[src/rtl/npu_q_pkg.sv]
// Shared constants and helpers for the NPU queue responder.
package npu_q_pkg;

    localparam int unsigned NPU_DATA_W    = 32;
    localparam int unsigned NPU_CFG_DEPTH = 8;
    localparam int unsigned NPU_IN_DEPTH  = 16;
    localparam int unsigned NPU_OUT_DEPTH = 16;

    // Occupancy counters hold 0..DEPTH, so they need one bit more than a pointer.
    function automatic int unsigned occ_w(input int unsigned depth);
        return $clog2(depth) + 1;
    endfunction

endpackage

[src/rtl/npu_fifo_responder_if.sv]
// NPU-core facing streams: config and data out to the NPU, results back in.
interface npu_fifo_responder_if
    import npu_q_pkg::*;
#(
    parameter int unsigned DATA_W = NPU_DATA_W
);

    logic [DATA_W-1:0] oCfgData;
    logic              oCfgValid;
    logic              iCfgReady;

    logic [DATA_W-1:0] oInData;
    logic              oInValid;
    logic              iInReady;

    logic [DATA_W-1:0] iOutData;
    logic              iOutValid;
    logic              oOutReady;

    // Queue side (the responder).
    modport slave (
        output oCfgData, oCfgValid,
        input  iCfgReady,
        output oInData, oInValid,
        input  iInReady,
        input  iOutData, iOutValid,
        output oOutReady
    );

    // NPU core side.
    modport master (
        input  oCfgData, oCfgValid,
        output iCfgReady,
        input  oInData, oInValid,
        output iInReady,
        output iOutData, iOutValid,
        input  oOutReady
    );

endinterface

[src/rtl/npu_sync_fifo.sv]
// Show-ahead synchronous FIFO; head is zero when empty.
module npu_sync_fifo
    import npu_q_pkg::*;
#(
    parameter int unsigned W     = NPU_DATA_W,
    parameter int unsigned DEPTH = 16
) (
    input  logic                     clk,
    input  logic                     rst_n,
    input  logic                     push,
    input  logic                     pop,
    input  logic [W-1:0]             wdata,
    output logic [W-1:0]             head,
    output logic                     full,
    output logic                     empty,
    output logic [occ_w(DEPTH)-1:0]  count
);

    localparam int unsigned PW = $clog2(DEPTH);
    localparam int unsigned CW = occ_w(DEPTH);

    logic [W-1:0]  mem [DEPTH];
    logic [PW-1:0] wr_ptr;
    logic [PW-1:0] rd_ptr;
    logic          do_push;
    logic          do_pop;

    assign full    = (count == CW'(DEPTH));
    assign empty   = (count == '0);
    assign do_push = push & ~full;
    assign do_pop  = pop & ~empty;
    assign head    = empty ? '0 : mem[rd_ptr];

    // Pointers wrap naturally (DEPTH is a power of 2); count tracks occupancy.
    always_ff @(posedge clk or negedge rst_n) begin
        if (!rst_n) begin
            wr_ptr <= '0;
            rd_ptr <= '0;
            count  <= '0;
        end else begin
            if (do_push) wr_ptr <= wr_ptr + 1'b1;
            if (do_pop)  rd_ptr <= rd_ptr + 1'b1;
            case ({do_push, do_pop})
                2'b10:   count <= count + 1'b1;
                2'b01:   count <= count - 1'b1;
                default: ;
            endcase
        end
    end

    // Storage array; contents are discarded on reset by clearing the pointers.
    always_ff @(posedge clk) begin
        if (do_push) mem[wr_ptr] <= wdata;
    end

endmodule

[src/rtl/npu_fifo_responder.sv]
// NPU-side end of the EX queue interface: cfg/data FIFOs toward the NPU,
// result FIFO back to EX, plus the EX stall and the sticky overflow flag.
module npu_fifo_responder
    import npu_q_pkg::*;
#(
    parameter int unsigned DATA_W    = NPU_DATA_W,
    parameter int unsigned CFG_DEPTH = NPU_CFG_DEPTH,
    parameter int unsigned IN_DEPTH  = NPU_IN_DEPTH,
    parameter int unsigned OUT_DEPTH = NPU_OUT_DEPTH
) (
    input  logic                         iClk,
    input  logic                         iRst_n,
    input  logic [DATA_W-1:0]            iNpuConfigFifo,
    input  logic                         iNpuConfigWe,
    input  logic [DATA_W-1:0]            iNpuDataFifo,
    input  logic                         iNpuDataWe,
    input  logic                         iNpuDataRe,
    output logic [DATA_W-1:0]            oNpuDataFifo,
    output logic                         oNpuStall,
    npu_fifo_responder_if.slave          npu,
    output logic [occ_w(CFG_DEPTH)-1:0]  oCfgCount,
    output logic [occ_w(IN_DEPTH)-1:0]   oInCount,
    output logic [occ_w(OUT_DEPTH)-1:0]  oOutCount,
    output logic                         oOverflowErr
);

    logic cfg_full, cfg_empty;
    logic in_full, in_empty;
    logic out_full, out_empty;
    logic ready_live;
    logic out_push;

    // Stall is all-or-nothing: any unserviceable request blocks every EX push/pop this cycle.
    assign oNpuStall = (iNpuConfigWe & cfg_full) | (iNpuDataWe & in_full) | (iNpuDataRe & out_empty);

    assign npu.oCfgValid = ~cfg_empty;
    assign npu.oInValid  = ~in_empty;
    assign npu.oOutReady = ready_live & ~out_full;
    assign out_push      = npu.iOutValid & npu.oOutReady;

    npu_sync_fifo #(.W(DATA_W), .DEPTH(CFG_DEPTH)) u_cfg_fifo (
        .clk   (iClk),
        .rst_n (iRst_n),
        .push  (iNpuConfigWe & ~oNpuStall),
        .pop   (npu.oCfgValid & npu.iCfgReady),
        .wdata (iNpuConfigFifo),
        .head  (npu.oCfgData),
        .full  (cfg_full),
        .empty (cfg_empty),
        .count (oCfgCount)
    );

    npu_sync_fifo #(.W(DATA_W), .DEPTH(IN_DEPTH)) u_in_fifo (
        .clk   (iClk),
        .rst_n (iRst_n),
        .push  (iNpuDataWe & ~oNpuStall),
        .pop   (npu.oInValid & npu.iInReady),
        .wdata (iNpuDataFifo),
        .head  (npu.oInData),
        .full  (in_full),
        .empty (in_empty),
        .count (oInCount)
    );

    npu_sync_fifo #(.W(DATA_W), .DEPTH(OUT_DEPTH)) u_out_fifo (
        .clk   (iClk),
        .rst_n (iRst_n),
        .push  (out_push),
        .pop   (iNpuDataRe & ~oNpuStall),
        .wdata (npu.iOutData),
        .head  (oNpuDataFifo),
        .full  (out_full),
        .empty (out_empty),
        .count (oOutCount)
    );

    // Result-side ready is held low during reset and opens on the first clock after release.
    always_ff @(posedge iClk or negedge iRst_n) begin
        if (!iRst_n) ready_live <= 1'b0;
        else         ready_live <= 1'b1;
    end

    // Sticky overflow: NPU offered a result while the output FIFO was full (word is dropped).
    always_ff @(posedge iClk or negedge iRst_n) begin
        if (!iRst_n)                        oOverflowErr <= 1'b0;
        else if (npu.iOutValid & out_full)  oOverflowErr <= 1'b1;
    end

endmodule
[src/flat_wrapper.sv]
// flat-port wrapper written by rule: the top's interface ports become plain ports
module npu_fifo_responder_flat import npu_q_pkg::*;
#(
    parameter int unsigned DATA_W    = NPU_DATA_W,
    parameter int unsigned CFG_DEPTH = NPU_CFG_DEPTH,
    parameter int unsigned IN_DEPTH  = NPU_IN_DEPTH,
    parameter int unsigned OUT_DEPTH = NPU_OUT_DEPTH
)
  (iClk, iRst_n, iNpuConfigFifo, iNpuConfigWe, iNpuDataFifo, iNpuDataWe, iNpuDataRe, oNpuDataFifo, oNpuStall, oCfgCount, oInCount, oOutCount, oOverflowErr, npu_oCfgData, npu_oCfgValid, npu_iCfgReady, npu_oInData, npu_oInValid, npu_iInReady, npu_iOutData, npu_iOutValid, npu_oOutReady);
  npu_fifo_responder_if #(.DATA_W(DATA_W)) npu_i ();
  input  logic iClk;
  input  logic iRst_n;
  input  logic [DATA_W-1:0] iNpuConfigFifo;
  input  logic iNpuConfigWe;
  input  logic [DATA_W-1:0] iNpuDataFifo;
  input  logic iNpuDataWe;
  input  logic iNpuDataRe;
  output logic [DATA_W-1:0] oNpuDataFifo;
  output logic oNpuStall;
  output logic [occ_w(CFG_DEPTH)-1:0] oCfgCount;
  output logic [occ_w(IN_DEPTH)-1:0] oInCount;
  output logic [occ_w(OUT_DEPTH)-1:0] oOutCount;
  output logic oOverflowErr;
  output wire logic [$bits(npu_i.oCfgData)-1:0] npu_oCfgData;
  output wire logic [$bits(npu_i.oCfgValid)-1:0] npu_oCfgValid;
  input wire logic [$bits(npu_i.iCfgReady)-1:0] npu_iCfgReady;
  output wire logic [$bits(npu_i.oInData)-1:0] npu_oInData;
  output wire logic [$bits(npu_i.oInValid)-1:0] npu_oInValid;
  input wire logic [$bits(npu_i.iInReady)-1:0] npu_iInReady;
  input wire logic [$bits(npu_i.iOutData)-1:0] npu_iOutData;
  input wire logic [$bits(npu_i.iOutValid)-1:0] npu_iOutValid;
  output wire logic [$bits(npu_i.oOutReady)-1:0] npu_oOutReady;
  assign npu_oCfgData = npu_i.oCfgData;
  assign npu_oCfgValid = npu_i.oCfgValid;
  assign npu_i.iCfgReady = npu_iCfgReady;
  assign npu_oInData = npu_i.oInData;
  assign npu_oInValid = npu_i.oInValid;
  assign npu_i.iInReady = npu_iInReady;
  assign npu_i.iOutData = npu_iOutData;
  assign npu_i.iOutValid = npu_iOutValid;
  assign npu_oOutReady = npu_i.oOutReady;
  npu_fifo_responder #(.DATA_W(DATA_W), .CFG_DEPTH(CFG_DEPTH), .IN_DEPTH(IN_DEPTH), .OUT_DEPTH(OUT_DEPTH)) u_core (.iClk(iClk), .iRst_n(iRst_n), .iNpuConfigFifo(iNpuConfigFifo), .iNpuConfigWe(iNpuConfigWe), .iNpuDataFifo(iNpuDataFifo), .iNpuDataWe(iNpuDataWe), .iNpuDataRe(iNpuDataRe), .oNpuDataFifo(oNpuDataFifo), .oNpuStall(oNpuStall), .npu(npu_i), .oCfgCount(oCfgCount), .oInCount(oInCount), .oOutCount(oOutCount), .oOverflowErr(oOverflowErr));
endmodule
[config.mk]
export PLATFORM = ihp-sg13g2
export DESIGN_NAME = npu_fifo_responder_flat
export DESIGN_NICKNAME = d
export VERILOG_FILES = /design/src/rtl/npu_q_pkg.sv /design/src/rtl/npu_fifo_responder_if.sv /design/src/rtl/npu_sync_fifo.sv /design/src/rtl/npu_fifo_responder.sv /design/src/flat_wrapper.sv
export SDC_FILE = /design/constraint.sdc
export NUM_CORES = 1
export LEC_CHECK = 0
export BUFFER_PORTS_ARGS = -buffer_cell sg13g2_buf_2
export CORE_MARGIN = 24
export CORE_UTILIZATION = 60
export CTS_CLUSTER_DIAMETER = 150
export DETAILED_ROUTE_END_ITERATION = 8
export PLACE_DENSITY = 0.81
export SETUP_SLACK_MARGIN = 0.02
export SYNTH_ARGS = -nofsm -noshare
export SYNTH_HDL_FRONTEND = slang
export SYNTH_SLANG_ARGS = --single-unit
[constraint.sdc]
create_clock -name iClk -period 3.11 [get_ports iClk]
set_clock_uncertainty 0.1 [all_clocks]
set_input_delay 0.4665 -clock iClk [delete_from_list [all_inputs] [get_ports iClk]]
set_output_delay 0.4665 -clock iClk [all_outputs]
set_load 0.02 [all_outputs]
[ihp-sg13g2_excerpts/config.mk]
# Some lines of ihp-sg13g2/config.mk
# The design's config.mk overrides what is set with ?=.
export DONT_USE_CELLS += \
sg13g2_lgcp_1 \
sg13g2_sighold \
sg13g2_slgcp_1 \
sg13g2_dfrbp_2
export IO_PLACER_V ?= Metal2
export IO_PLACER_H ?= Metal3
export CORE_MARGIN ?= 17.5
export PLACE_DENSITY ?= 0.65
export MIN_ROUTING_LAYER    ?= Metal2
export MAX_ROUTING_LAYER    ?= Metal5
[ihp-sg13g2_excerpts/tech.lef]
# Some lines of ihp-sg13g2/lef/sg13g2_tech.lef
LAYER Metal1
  TYPE ROUTING ;
  DIRECTION HORIZONTAL ;
  PITCH 0.42 ;
  WIDTH 0.16 ;
END Metal1
LAYER Metal2
  TYPE ROUTING ;
  DIRECTION VERTICAL ;
  PITCH 0.48 ;
  WIDTH 0.20 ;
END Metal2
LAYER Metal3
  TYPE ROUTING ;
  DIRECTION HORIZONTAL ;
  PITCH 0.42 ;
  WIDTH 0.20 ;
END Metal3
LAYER Metal4
  TYPE ROUTING ;
  DIRECTION VERTICAL ;
  PITCH 0.48 ;
  WIDTH 0.20 ;
END Metal4
LAYER Metal5
  TYPE ROUTING ;
  DIRECTION HORIZONTAL ;
  PITCH 0.42 ;
  WIDTH 0.20 ;
END Metal5
# Some lines of ihp-sg13g2/lef/sg13g2_stdcell.lef
SITE CoreSite
  CLASS CORE ;
  SIZE 0.48 BY 3.78 ;
END CoreSite
[ihp-sg13g2_excerpts/setRC.tcl]
# Some lines of ihp-sg13g2/setRC.tcl
# kohm/um and pF/um, for estimates until the routed wires are extracted.
set_layer_rc -layer Metal2 -resistance 2.53519E-03 -capacitance 1.69121E-04
set_layer_rc -layer Metal3 -resistance 1.54329E-03 -capacitance 1.82832E-04
set_layer_rc -layer Metal4 -resistance 6.31424E-04 -capacitance 1.66454E-04
set_layer_rc -layer Metal5 -resistance 6.84051E-04 -capacitance 8.57431E-05
set_wire_rc -signal -resistance 2.07259E-03 -capacitance 1.73072E-04
set_wire_rc -clock -resistance 2.48603E-03 -capacitance 1.44812E-04
[ihp-sg13g2_excerpts/cells.lib]
/* Excerpt of the cell library that the flow read, with its values unchanged. It holds, for a
   selection of cell families, the type with the most instances after synthesis (run 1). Some cells
   of the worst setup path after layout (run 1) are included. Delay tables are given for some arcs
   of that path, cut to the rows and columns near its slews and loads. Where several tables fit an
   arc's edges, the slowest sets its delay; tables that set no delay on this path are left out. The
   other tables are samples, cut to their first index points. Other cells, attributes and tables are
   omitted. */
/* ihp-sg13g2/lib/sg13g2_stdcell_typ_1p20V_25C.lib */
library (sg13g2_stdcell_typ_1p20V_25C) {
  delay_model : table_lookup;
  capacitive_load_unit (1,pf);
  leakage_power_unit : "1pW";
  time_unit : "1ns";
  voltage_unit : "1V";
  nom_temperature : 25;
  nom_voltage : 1.2;
  operating_conditions (sg13g2_stdcell_typ_1p20V_25C) {
    process : 1;
    temperature : 25;
    voltage : 1.2;
  }
  power_lut_template (POWER_7x7ds1) {
    variable_1 : input_transition_time;
    variable_2 : total_output_net_capacitance;
  }
  lu_table_template (TIMING_DELAY_7x7ds1) {
    variable_1 : input_net_transition;
    variable_2 : total_output_net_capacitance;
  }
  power_lut_template (passive_POWER_7x1ds1) {
    variable_1 : input_transition_time;
  }
  cell (sg13g2_buf_1) {
    area : 7.2576;
    cell_leakage_power : 110.317;
    pin (X) {
      direction : "output";
      function : "A";
    }
    pin (A) {
      direction : "input";
      capacitance : 0.00226339;
      rise_capacitance : 0.00229273;
      fall_capacitance : 0.00223405;
    }
  }
  cell (sg13g2_buf_2) {
    area : 9.072;
    pin (X) {
      direction : "output";
      function : "A";
      timing () {
        related_pin : "A";
        timing_sense : positive_unate;
        timing_type : combinational;
        cell_fall (TIMING_DELAY_7x7ds1) {
          index_1 ("0.0186, 0.0966");
          index_2 ("0.001, 0.0468, 0.078");
          values ( \
            "0.0610477, 0.122568, 0.157706", \
            "0.0973287, 0.160149, 0.195372" \
          );
        }
      }
    }
    pin (A) {
      direction : "input";
      capacitance : 0.00261926;
      rise_capacitance : 0.002663;
      fall_capacitance : 0.00257552;
    }
  }
  cell (sg13g2_buf_4) {
    area : 14.5152;
    pin (X) {
      direction : "output";
      function : "A";
      timing () {
        related_pin : "A";
        timing_sense : positive_unate;
        timing_type : combinational;
        cell_rise (TIMING_DELAY_7x7ds1) {
          index_1 ("0.174, 0.3294");
          index_2 ("0.001, 0.0936");
          values ( \
            "0.142069, 0.221334", \
            "0.186016, 0.270647" \
          );
        }
      }
    }
    pin (A) {
      direction : "input";
      capacitance : 0.00370215;
      rise_capacitance : 0.0038592;
      fall_capacitance : 0.00354511;
    }
  }
  cell (sg13g2_dfrbpq_1) {
    area : 48.9888;
    cell_leakage_power : 510.516;
    pin (Q) {
      direction : "output";
      function : "IQ";
      timing () {
        related_pin : "CLK";
        timing_sense : non_unate;
        timing_type : rising_edge;
        cell_rise (TIMING_DELAY_7x7ds1) {
          index_1 ("0.0186, 0.0966");
          index_2 ("0.039, 0.0648, 0.108");
          values ( \
            "0.264872, 0.336742, 0.456284", \
            "0.303134, 0.374646, 0.494267" \
          );
        }
      }
    }
    pin (CLK) {
      direction : "input";
      capacitance : 0.00276968;
      rise_capacitance : 0.00296935;
      fall_capacitance : 0.00253673;
      internal_power () {
        rise_power (passive_POWER_7x1ds1) {
          index_1 ("0.0186, 0.0966");
          values ( \
            "0.0110468, 0.0106605" \
          );
        }
      }
    }
    pin (D) {
      direction : "input";
      capacitance : 0.00141962;
      rise_capacitance : 0.00140953;
      fall_capacitance : 0.00142972;
    }
    pin (RESET_B) {
      direction : "input";
      capacitance : 0.00508666;
      rise_capacitance : 0.00509659;
      fall_capacitance : 0.00507838;
    }
    ff (IQ,IQN) {
      clear : "RESET_B'";
      clocked_on : "CLK";
      next_state : "D";
    }
  }
  cell (sg13g2_mux2_1) {
    area : 18.144;
    cell_leakage_power : 246.339;
    pin (X) {
      direction : "output";
      function : "(!S*A0)+(S*A1)";
      internal_power () {
        related_pin : "S";
        rise_power (POWER_7x7ds1) {
          index_1 ("0.0186, 0.0966");
          index_2 ("0.001, 0.0234");
          values ( \
            "0.00907677, 0.00945737", \
            "0.00898543, 0.00934673" \
          );
        }
      }
    }
    pin (A0) {
      direction : "input";
      capacitance : 0.00278055;
      rise_capacitance : 0.00282301;
      fall_capacitance : 0.00273808;
    }
    pin (A1) {
      direction : "input";
      capacitance : 0.00288461;
      rise_capacitance : 0.0029269;
      fall_capacitance : 0.00284232;
    }
    pin (S) {
      direction : "input";
      capacitance : 0.00505031;
      rise_capacitance : 0.00509659;
      fall_capacitance : 0.00500403;
    }
  }
  cell (sg13g2_mux4_1) {
    area : 38.1024;
    pin (X) {
      direction : "output";
      function : "(A0*(!S0*!S1))+(A1*(S0*!S1))+(A2*(!S0*S1))+(A3*(S0*S1))";
      timing () {
        related_pin : "S0";
        timing_sense : negative_unate;
        timing_type : combinational;
        when : "(A2 * !A3 * S1)";
        cell_fall (TIMING_DELAY_7x7ds1) {
          index_1 ("0.174, 0.3294, 0.6408, 1.263");
          index_2 ("0.001, 0.0234");
          values ( \
            "0.259685, 0.3404", \
            "0.296848, 0.377372", \
            "0.352369, 0.433161", \
            "0.432988, 0.514317" \
          );
        }
      }
    }
    pin (A0) {
      direction : "input";
      capacitance : 0.0027824;
      rise_capacitance : 0.00282588;
      fall_capacitance : 0.00273892;
    }
    pin (A1) {
      direction : "input";
      capacitance : 0.00275974;
      rise_capacitance : 0.00280055;
      fall_capacitance : 0.00271894;
    }
    pin (A2) {
      direction : "input";
      capacitance : 0.00278105;
      rise_capacitance : 0.0028228;
      fall_capacitance : 0.0027393;
    }
    pin (A3) {
      direction : "input";
      capacitance : 0.00284281;
      rise_capacitance : 0.00288339;
      fall_capacitance : 0.00280222;
    }
    pin (S0) {
      direction : "input";
      capacitance : 0.00824878;
      rise_capacitance : 0.00983066;
      fall_capacitance : 0.0066669;
    }
    pin (S1) {
      direction : "input";
      capacitance : 0.00501805;
      rise_capacitance : 0.0050733;
      fall_capacitance : 0.0049628;
    }
  }
  cell (sg13g2_nor2b_1) {
    area : 9.072;
    cell_leakage_power : 130.258;
    pin (Y) {
      direction : "output";
      function : "!(A+!B_N)";
      timing () {
        related_pin : "B_N";
        timing_sense : positive_unate;
        timing_type : combinational;
        cell_fall (TIMING_DELAY_7x7ds1) {
          index_1 ("0.0186, 0.0966, 0.174");
          index_2 ("0.001, 0.0234, 0.039");
          values ( \
            "0.0589287, 0.112919, 0.147915", \
            "0.0923238, 0.147495, 0.182569", \
            "0.113054, 0.169206, 0.204346" \
          );
        }
      }
    }
    pin (A) {
      direction : "input";
      capacitance : 0.00292348;
      rise_capacitance : 0.00299738;
      fall_capacitance : 0.00284958;
    }
    pin (B_N) {
      direction : "input";
      capacitance : 0.00226593;
      rise_capacitance : 0.00229613;
      fall_capacitance : 0.00223574;
    }
  }
}
## Cells and area after synthesis (run 1), for the excerpt's cell types

Instances and area:

| cell | number | total area (sq um) |
|---|---|---|
| dfrbpq_1 | 1318 | 64567.2 |
| mux2_1 | 1283 | 23278.8 |
| mux4_1 | 384 | 14631.3 |
| buf_1 | 237 | 1720.1 |
| nor2b_1 | 74 | 671.3 |
| buf_2 | 61 | 553.4 |
| buf_4 | 27 | 391.9 |
| types not in the excerpt (31) | 440 | 7059.6 |
| total | 3824 | 112873.6 |

## Slew, load and delay along the final worst setup path (run 1)

Extracted parasitics: loads include the wires, and delays are computed at the effective capacitance, not at the whole load.

| start of the path | value |
|---|---|
| path type | flip-flop to output port |
| launch clock arrival | 0.4205 ns |

Arcs:

| cell | timing arc | edges | input wire delay (ns) | input slew (ns) | output load (pF) | cell delay (ns) | output arrival (ns) |
|---|---|---|---|---|---|---|---|
| dfrbpq_1 | CLK to Q | rise to rise | 0.0000 | 0.0238 | 0.0681 | 0.3475 | 0.7680 |
| buf_4 | A to X | rise to rise | 0.0005 | 0.2790 | 0.0750 | 0.2363 | 1.0048 |
| buf_1 | A to X | rise to rise | 0.0037 | 0.0963 | 0.1016 | 0.3655 | 1.3740 |
| mux4_1 | S0 to X | rise to fall | 0.0029 | 0.4156 | 0.0174 | 0.3709 | 1.7478 |
| mux4_1 | A0 to X | fall to fall | 0.0004 | 0.0912 | 0.0209 | 0.2601 | 2.0083 |
| nor2b_1 | B_N to Y | fall to fall | 0.0005 | 0.1011 | 0.0048 | 0.1028 | 2.1116 |
| buf_2 | A to X | fall to fall | 0.0000 | 0.0463 | 0.0259 | 0.1073 | 2.2189 |

| at the end point | value |
|---|---|
| arrival | 2.2194 ns |
| required time | 2.5435 ns |
| setup slack | 0.3241 ns |

==> results of run 1 <==
## repair_timing
item / CTS / global route
gates resized for setup: 0 / 1
hold buffers: 0 / 0
endpoints found under the setup margin: 0 / 1
hold endpoints to repair: 0 / 0
## worst paths after layout
check / depth (start not counted) / startpoint / slack, ps / endpoint
min in group asynchronous: 1 / iRst_n / 250 / u_core.u_out_fifo.rd_ptr[0]
min reg2reg: 1 / u_core.u_out_fifo.wr_ptr[1] / 200 / u_core.u_out_fifo.wr_ptr[1]
min: 2 / iNpuDataFifo[5] / 150 / u_core.u_in_fifo.mem[15][5]
max reg2reg: 8 / u_core.u_in_fifo.count[2] / 680 / u_core.u_in_fifo.mem[14][27]
max in group asynchronous: 4 / iRst_n / 1920 / u_core.u_in_fifo.count[4]
max: 6 / u_core.u_out_fifo.rd_ptr[0] / 320 / oNpuDataFifo[28]
## report_power, final
| part | total [mW] | switching, mW | internal, mW |
|---|---|---|---|
| combinational | 19.5 | 7.58 | 11.9 |
| clock | 15.3 | 5.08 | 10.2 |
| sequential | 36.3 | 2.92 | 33.4 |
## logic make-up after synthesis
| group | after synthesis | share of synthesized area, % |
|---|---|---|
| mux | 1667 | 33.6 |
| flops | 1318 | 57.2 |
| buf+inv | 496 | 6.25 |
| simple gates | 257 | 2.09 |
| compound gates | 54 | 0.466 |
| xor+xnor | 31 | 0.399 |
| other cells | 1 | 0.00643 |
## final cells by class
class,count,area [um2],share of cell area (%)
clock inverter,1,7.26,0.00554
inverter,19,107,0.0817
sequential,1318,64600,49.3
tie,1281,9300,7.09
timing repair buffer,729,5920,4.52
clock buffer,219,9930,7.58
multi-input combinational,2009,41300,31.5
## per-layer routing
metal   part of all wire (%)  vias to the layer above
Metal5                 0.018                        -
Metal4                   1.2                        4
Metal3                    45                      351
Metal2                    54                    15814
Metal1                     -                    17673
## synthesized netlist by cell type, drive strengths merged
library cell  number
nand2b            37
xor2               3
nand3b             1
or2                9
nand2             48
or4                1
a21o               3
tiehi              1
buf              477
and3               5
nor2b             74
xnor2             28
a21oi             40
nand4             20
mux2            1283
and2               8
a22oi              5
or3                2
a221oi             2
o21ai              4
nand3             17
mux4             384
nor2              20
nor4               3
nor3               5
dfrbpq          1318
and4               7
inv               19
## registers in the layout, indices dropped and copies added (netlist names)
name	cells
u_core.oOverflowErr	1
u_core.u_in_fifo.mem	512
u_core.u_in_fifo.wr_ptr	4
u_core.u_cfg_fifo.rd_ptr	3
u_core.ready_live	1
u_core.u_cfg_fifo.wr_ptr	3
u_core.u_out_fifo.wr_ptr	4
u_core.u_in_fifo.rd_ptr	4
u_core.u_cfg_fifo.count	4
u_core.u_out_fifo.count	5
u_core.u_out_fifo.rd_ptr	4
u_core.u_out_fifo.mem	512
u_core.u_cfg_fifo.mem	256
u_core.u_in_fifo.count	5
## per-stage QoR
stage	instance area (um2)	total power [mW]
2_1_floorplan	122000	51.1
3_3_place_gp	121000	55.4
3_5_place_dp	121000	55.9
4_1_cts	131000	71.4
5_1_grt	131000	73.7
6_report	131000	71.1
==> flow_metrics.tcl, run 1 <==
set metrics [dict create \
    outcome "finished with violations" \
    violations "max-fanout violations" \
    rsz_0062_raised_after_global_routing "no" \
    timing.hold.ws_ps 148 \
    netlist.top_cell.by_area "dfrbpq_1" \
    area.growth.synth_to_final_pct 16.1 \
    critical-path-max-stage-delay_ps 370 \
    final.period_utilization_pct 89.6 \
    drt-wirelength-per-cell_um 35.0 \
    clock-root-buffer "buf_16" \
    synth_top_area_share_pct 57.2 \
    number_of_antenna_violations_at_the_first_check_in_global_routing 0 \
    h-tree-depth 5 \
    start_util_pct 60.4 \
    hold_path.class "in2reg" \
    worstPathArrival_ps 2220 \
    grt_remaining_overflow 0 \
    clock_tree.buffer_depth 4 \
    wp_buf_inv 3 \
    critical-path-slowest-cell "buf_1" \
    worst_setup_hold_path_clk_slew_ps 20 \
    post_synth_main_area_contributors "dfrbpq_1 57%, mux2_1 21%, mux4_1 13%" \
    total_leakage_power_nw 4550 \
    grt_util_all_layers_pct 10.7 \
    tritoncts.num_buffers 214 \
    first_global_vias 37480 \
    routed_wl_um 195000 \
    maxCapViolations 0 \
    syn-cell-area_mm2 0.113 \
    finish.net_count 5676 \
    placement_rows 114 \
    final-max-slew-violation-count 0 \
    worst_setup_path_end_kind "output port" \
    firstDrtPassIters 4 \
    layout.filler_cells 7325 \
    critical-path-top-cell-by-count "mux4_1" \
    groute.layer.metal4.usage_pct 0.102 \
    detail_route.drc_violations 0 \
    dieWidth_um 482 \
    timing.final.crit_period_ps 2790 \
    detailroute.wirelength.metal3_um 87400 \
    synthesis.instances 3824 \
    worst_ep_required_time_ps 2540 \
    synthesis.area_per_instance_um2 29.5 \
    route.metal4.wl_um 2400 \
    timing_hold_violations_final 0 \
    drt.antenna.violating_nets 0 \
    synth_cell_type_count 38 \
    avgViaCountPerCell 6.07 \
    global_route.peak_usage_layer "Metal2" \
    globalplace.congestion 0.481 \
    worst_slack_ps 324 \
    cellPowerDensity_mw_per_mm2 543 \
    clock_sink_count 1318 \
    dr_total_vias 33842 \
    fin_setup_tns_ps 0 \
    design.core.area_mm2 0.187 \
    fraction_of_the_yosys_area_taken_by_sequential_cells_pct 57.2 \
    detailedPlacementHpwl_um 144000 \
    layout.cells.most_common_list "1318 x dfrbpq_1, 1283 x mux2_1, 1281 x tiehi" \
    fanout_violations 1 \
    layout-drive-gt1-share_pct 9.36 \
    max_freq_mhz 359 \
    finalSetupViolCount 0 \
    port_buffers 218 \
    antenna-diode-count 0 \
    worst_setup_path_start_kind "flip-flop" \
    power.ir.vdd_worst_mv 7.46 \
    crit_path_max_fanout 8 \
    tightest_slew_ps 695 \
    global_route.usage.metal2_pct 26.0 \
    wl_metal2_um 105000 \
    worst_slack_at_placement_ps 289 \
    timing.slew.headroom_pct 72.3 \
    criticalPathCategory "reg2out" \
    metal3_usage_pct 17.5 \
    clock_latency_ps 420 \
    tritoncts_clock_tree "done" \
    finish.utilization_pct 70.2 \
    die-height_um 482 \
    io_pins 219 \
    grt_start_max_net_pins 17 \
    cp_top_family "buffers and inverters" \
    taps 0 \
    path_cells "buf_4, buf_1, mux4_1, mux4_1, nor2b_1, buf_2" \
    mostFrequentLayoutCell "dfrbpq_1" \
    yosys_warnings 1 \
    post-cts-setup-buffer-count 0 \
    cell_count_after_placement 5356 \
    drt_iter0_markers 1467 \
    finish.cell_count_without_fillers 5576 \
    ys_ff_latch 1318 \
    die_area_mm2 0.232 \
    global_route_wire_length_before_repair_um 292000 \
]
Note: power is estimated with default switching activity, not from simulation.
==> run 2, diff against run 1 <==
BUFFER_PORTS_ARGS = default   (was -buffer_cell sg13g2_buf_2)
CORE_UTILIZATION = 48   (was 60)
DONT_BUFFER_PORTS = 1   (was default)
PLACE_DENSITY = 0.66   (was 0.81)
SLEW_MARGIN = 20   (was default)
==> run 2 against run 1 <==
Effect of this change: the run still ends with max-fanout violations unresolved; sequential power is essentially flat; via count shrank 1.9%; global-route usage shrank 1.7 points; critical path depth shrank 1; cell area grew 0.51%; non-clock buffer count shrank 85; combinational power shrank 4%; clock power is essentially flat; power shrank 0.66%; die area grew 22%; setup slack gained 130 ps; critical path type unchanged.
==> flow_metrics.tcl, run 2 (synthesis results as in run 1) <==
set metrics [dict create \
    routed_wl_um 205000 \
    tritoncts.num_buffers 215 \
    critical-path-max-stage-delay_ps 380 \
    avgViaCountPerCell 6.03 \
    dieWidth_um 533 \
    clock_latency_ps 480 \
    die_area_mm2 0.284 \
    detailedPlacementHpwl_um 143000 \
    global_route_wire_length_before_repair_um 298000 \
    h-tree-depth 5 \
    worst_setup_path_start_kind "flip-flop" \
    taps 0 \
    crit_path_max_fanout 8 \
    placement_rows 127 \
    drt_iter0_markers 1391 \
    fin_setup_tns_ps 0 \
    timing_hold_violations_final 0 \
    critical-path-slowest-cell "dfrbpq_1" \
    finalSetupViolCount 0 \
    worst_ep_required_time_ps 2540 \
    outcome "finished with violations" \
    tightest_slew_ps 875 \
    reg_top3 "u_core.u_in_fifo.mem x512, u_core.u_out_fifo.mem x512, u_core.u_cfg_fifo.mem x256" \
    area.growth.synth_to_final_pct 16.7 \
    number_of_antenna_violations_at_the_first_check_in_global_routing 6 \
    cp_top_family "buffers and inverters" \
    cellPowerDensity_mw_per_mm2 536 \
    critical-path-top-cell-by-count "mux4_1" \
    worst_setup_path_end_kind "output port" \
    die-height_um 533 \
    violations "max-fanout violations" \
    fanout_violations 7 \
    finish.net_count 5592 \
    design.core.area_mm2 0.233 \
    clock_tree.buffer_depth 4 \
    maxCapViolations 0 \
    timing.final.crit_period_ps 2660 \
    max_freq_mhz 376 \
    clock-root-buffer "buf_16" \
    final.period_utilization_pct 85.5 \
    tritoncts_clock_tree "done" \
    mostFrequentLayoutCell "dfrbpq_1" \
    layout.cells.most_common_list "1317 x dfrbpq_1, 1283 x mux2_1, 1281 x tiehi" \
    power.ir.vdd_worst_mv 7.93 \
    criticalPathCategory "reg2out" \
    io_pins 219 \
    post-cts-setup-buffer-count 0 \
    path_cells "buf_4, buf_1, mux4_1, mux4_1, nor2b_1" \
    layout-drive-gt1-share_pct 6.15 \
    worstPathArrival_ps 2090 \
    finish.cell_count_without_fillers 5501 \
    timing.slew.headroom_pct 65.1 \
    drt.antenna.violating_nets 0 \
    hold_path.class "in2async" \
    firstDrtPassIters 5 \
    dr_total_vias 33184 \
    globalplace.congestion 0.477 \
    rsz_0062_raised_after_global_routing "no" \
    detail_route.drc_violations 0 \
    start_util_pct 48.5 \
    port_buffers 0 \
    layout.filler_cells 11172 \
    total_leakage_power_nw 7350 \
    cell_count_after_placement 5028 \
    worst_setup_hold_path_clk_slew_ps 20 \
    clock_sink_count 1318 \
    wp_buf_inv 2 \
    drt-wirelength-per-cell_um 37.3 \
    first_global_vias 36742 \
    final-max-slew-violation-count 0 \
    grt_remaining_overflow 0 \
    grt_start_max_net_pins 39 \
    grt_util_all_layers_pct 9.00 \
]
-- run 2: cell count changes in the layout (fill, tap and decap cells not counted), sizes merged --
cell         delta
antennanp       +6
dlygate4sd3   +142
buf           -223
-- run 2: layer usage --
layer   global-route usage (%)  up-vias  wire length, um
Metal2                    20.7    15454           106000
Metal3                    15.7      197            97800
Metal5                       0        -               31
Metal1                       -    17527                -
Metal4                  0.0158        6             1490
-- run 2: cell type report --
cell class | count | area [um2] | area share, %
Sequential cell | 1318 | 64600 | 49.0
Multi-Input combinational cell | 2009 | 41200 | 31.3
Clock buffer | 223 | 10100 | 7.66
Tie cell | 1281 | 9300 | 7.06
Timing Repair Buffer | 644 | 6400 | 4.86
Inverter | 19 | 107 | 0.0812
Antenna cell | 6 | 32.7 | 0.0248
Clock inverter | 1 | 5.44 | 0.00413
-- run 2: worst paths after layout --
| kind | cells after the start | to | start | slack (ps) |
|---|---|---|---|---|
| worst max-delay path | 5 | npu_oInData[2] | u_core.u_in_fifo.rd_ptr[0] | 450 |
| worst min-delay path | 0 | u_core.u_in_fifo.wr_ptr[0] | iRst_n | 70 |
| worst max register to register | 7 | u_core.u_out_fifo.mem[6][22] | u_core.u_out_fifo.count[0] | 560 |
| worst min register to register | 1 | u_core.u_out_fifo.wr_ptr[1] | u_core.u_out_fifo.wr_ptr[1] | 190 |
| max in group asynchronous | 0 | u_core.u_out_fifo.wr_ptr[3] | iRst_n | 2760 |
| min in group iClk | 2 | u_core.u_cfg_fifo.rd_ptr[0] | npu_iCfgReady | 120 |
-- run 2: where the power goes --
part | internal (mW) | switching [mW] | total (mW)
Clock | 10.4 | 5.23 | 15.6
Sequential | 33.4 | 2.86 | 36.3
Combinational | 11.4 | 7.35 | 18.8
-- run 2: through the flow --
step	util (%)	setup WS [ps]	instance area, um2	total power, mW	hold WS [ps]
2_1_floorplan	-	1340	122000	51.1	199
4_1_cts	56.1	47.2	131000	71.0	0.144
6_report	56.6	450	132000	70.7	70.9
5_1_grt	56.6	22.5	132000	73.5	21.3
3_3_place_gp	50.9	476	119000	54.8	184
3_5_place_dp	50.9	445	119000	55.1	194
-- run 2: timing repair --
item | 4_1_cts | 5_1_grt
hold buffers | 122 | 20
resized for setup | 0 | 13
endpoints found under the hold margin | 1077 | 145
endpoints found under the setup margin | 0 | 48
==> run 3, diff against run 2 <==
ABC_AREA = 1   (was default)
GPL_TIMING_DRIVEN = 0   (was default)
==> run 3 against run 2 <==
Effect of this change: the flow still finishes with violations (max-fanout violations); critical endpoint is now npu_oInData[15]; power increased by 3.0%; synthesized area increased by 0.57%; largest cell class unchanged; critical path depth increased by 5; routed wire length increased by 68%; largest power group unchanged; combinational power increased by 19%; clock power about the same; sequential share of layout area decreased by 1.9 points; sequential cell count unchanged.
==> flow_metrics.tcl, run 3 <==
set metrics [dict create \
    finish.cell_count_without_fillers 8918 \
    dr_total_vias 57166 \
    routed_wl_um 345000 \
    criticalPathCategory "reg2out" \
    clock-root-buffer "buf_16" \
    ys.flop_type "dfrbpq_1" \
    max_freq_mhz 341 \
    worst_ep_required_time_ps 2540 \
    synthesis.area_per_instance_um2 16.6 \
    hold_path.class "in2async" \
    reg_top3 "u_core.u_in_fifo.mem x512, u_core.u_out_fifo.mem x512, u_core.u_cfg_fifo.mem x256" \
    ys_ff_latch 1318 \
    tritoncts_clock_tree "done" \
    worst-path-stages 10 \
    finalSetupViolCount 0 \
    finish.net_count 9017 \
    yosys_warnings 1 \
    fraction_of_the_yosys_area_taken_by_sequential_cells_pct 56.9 \
    design_power_total_mw 72.8 \
    timing.slew.headroom_pct 77.9 \
    area.growth.synth_to_final_pct 20.8 \
    cellPowerDensity_mw_per_mm2 531 \
    synthesis.instances 6852 \
    number_of_antenna_violations_at_the_first_check_in_global_routing 6 \
    final-max-slew-violation-count 0 \
    fin_setup_tns_ps 0 \
    die_area_mm2 0.285 \
    cell_count_after_placement 8696 \
    h-tree-depth 5 \
    worst_setup_path_end_kind "output port" \
    worst_setup_path_start_kind "flip-flop" \
    mostFrequentLayoutCell "nand2_1" \
    critical-path-max-stage-delay_ps 350 \
    rr_worst_depth 19 \
    fanout_violations 1 \
    routed.top_layer "Metal5" \
    dieWidth_um 534 \
    start_util_pct 48.3 \
    firstDrtPassIters 5 \
    violations "max-fanout violations" \
    synth_top_area_share_pct 56.9 \
    final.period_utilization_pct 94.3 \
    io_pins 219 \
    global_route_wire_length_before_repair_um 478000 \
    syn-cell-area_mm2 0.114 \
    layout-drive-gt1-share_pct 7.68 \
    detailroute.wirelength.metal3_um 156000 \
    port_buffers 0 \
    synth_top_cells_by_count "1531 x nand2_1, 1318 x dfrbpq_1, 1291 x o21ai_1, 777 x nand3_1, 639 x nand2b_1" \
    wp_buf_inv 5 \
    layout.cells.most_common_list "1531 x nand2_1, 1318 x dfrbpq_1, 1291 x o21ai_1" \
    netlist.top_cell.by_area "dfrbpq_1" \
    power.ir.vdd_worst_mv 31.6 \
    synth_cell_type_count 33 \
    crit_path_max_fanout 8 \
    clock_sink_count 1318 \
    path_cells "buf_2, nand2_1, inv_1, buf_1, buf_2, buf_1, nand2_1, nand3_1, nand3_1, a21oi_1" \
    finish.utilization_pct 58.3 \
    detail_route.drc_violations 0 \
    maxCapViolations 0 \
    grt_remaining_overflow 0 \
    design.core.area_mm2 0.235 \
    tightest_slew_ps 554 \
    cp_top_family "buffers and inverters" \
    drt.antenna.violating_nets 0 \
    post-synth-top-count-cell "nand2_1" \
    worstPathArrival_ps 2370 \
    timing_hold_violations_final 0 \
    clock_tree.buffer_depth 4 \
    timing.final.crit_period_ps 2930 \
    clock_latency_ps 430 \
    route.metal4.wl_um 30300 \
    detailedPlacementHpwl_um 273000 \
    worst_setup_hold_path_clk_slew_ps 30 \
    drt-wirelength-per-cell_um 38.7 \
    outcome "finished with violations" \
    wl_metal2_um 156000 \
    avgViaCountPerCell 6.41 \
    post-cts-setup-buffer-count 0 \
    die-height_um 534 \
    critical-path-slowest-cell "a21oi_1" \
    drt_iter0_markers 4866 \
    grt_util_all_layers_pct 15.1 \
    first_global_vias 54880 \
    post_synth_main_area_contributors "dfrbpq_1 57%, o21ai_1 10%, nand2_1 9.8%" \
    globalplace.congestion 0.514 \
    grt_start_max_net_pins 39 \
    placement_rows 128 \
    tritoncts.num_buffers 214 \
    taps 0 \
    total_leakage_power_nw 6940 \
    rsz_0062_raised_after_global_routing "yes" \
]
## run 3: changes by cell type in the layout (fill, tap and decap cells not counted), moves of 141 or more
cell and delta:
mux2_1 -1282, o21ai_1 +1287, nand3_1 +760, nand2b_1 +602, nand2_1 +1484, buf_1 +385, mux4_1 -384, dlygate4sd3_1 -141
a21oi_1 +199
## run 3: layer usage
layer / vias up / track usage, %
Metal2: 27236 / 34.6
Metal4: 132 / 1.60
Metal5: - / 0.211
Metal3: 2928 / 24.9
Metal1: 26870 / -
## run 3: cells by family after synthesis
kind of cell	synth area share, %
compound gates	13.8
xor+xnor	0.320
buf+inv	6.89
flops	56.9
mux	0.0160
other cells	0.00639
simple gates	22.1
## run 3: layout make-up
class | instances | area (um2)
fillers | 12534 | 98200
flip-flops and latches | 1318 | 64600
multi-input cells | 4772 | 41300
clock buffers | 219 | 9930
tie cells | 1281 | 9300
plain buffers | 615 | 7020
repair buffers | 565 | 4220
inverters | 146 | 807
clock inverters | 1 | 7.26
diodes | 1 | 5.44
## run 3: stage by stage
stage                     hold WS, ps  cell area [um2]  worst slack (ps)
final                            52.6           137000               177
after CTS                        26.0           137000              21.1
after floorplan                   165           123000              1440
after detailed placement          178           127000               144
after global routing            0.744           137000              14.7
after global placement            174           123000               622
## run 3: what timing repair did
action / CTS / global route
pin swaps: 0 / 3
gates resized for setup: 35 / 39
endpoints found under the setup margin: 45 / 77
hold buffers: 1 / 0
endpoints found under the hold margin: 1 / 0
## run 3: path summary, 6_finish.rpt
path                                         startpoint                      endpoint  slack (ps)
min in group iClk                            iNpuDataWe     u_core.u_in_fifo.count[2]         160
setup reg to reg              u_core.u_in_fifo.count[0]  u_core.u_in_fifo.mem[10][26]         280
hold / removal                                   iRst_n   u_core.u_out_fifo.rd_ptr[3]          50
setup / recovery             u_core.u_in_fifo.rd_ptr[0]               npu_oInData[15]         180
hold reg to reg            u_core.u_in_fifo.mem[12][25]  u_core.u_in_fifo.mem[12][25]         180
max in group asynchronous                        iRst_n    u_core.u_out_fifo.count[2]        2780
## run 3: where the power goes
part	internal (mW)	total, mW	switching, mW
logic	7.20	22.3	15.1
registers	32.5	34.9	2.32
clock network	10.2	15.7	5.42
total	50.0	72.8	22.8
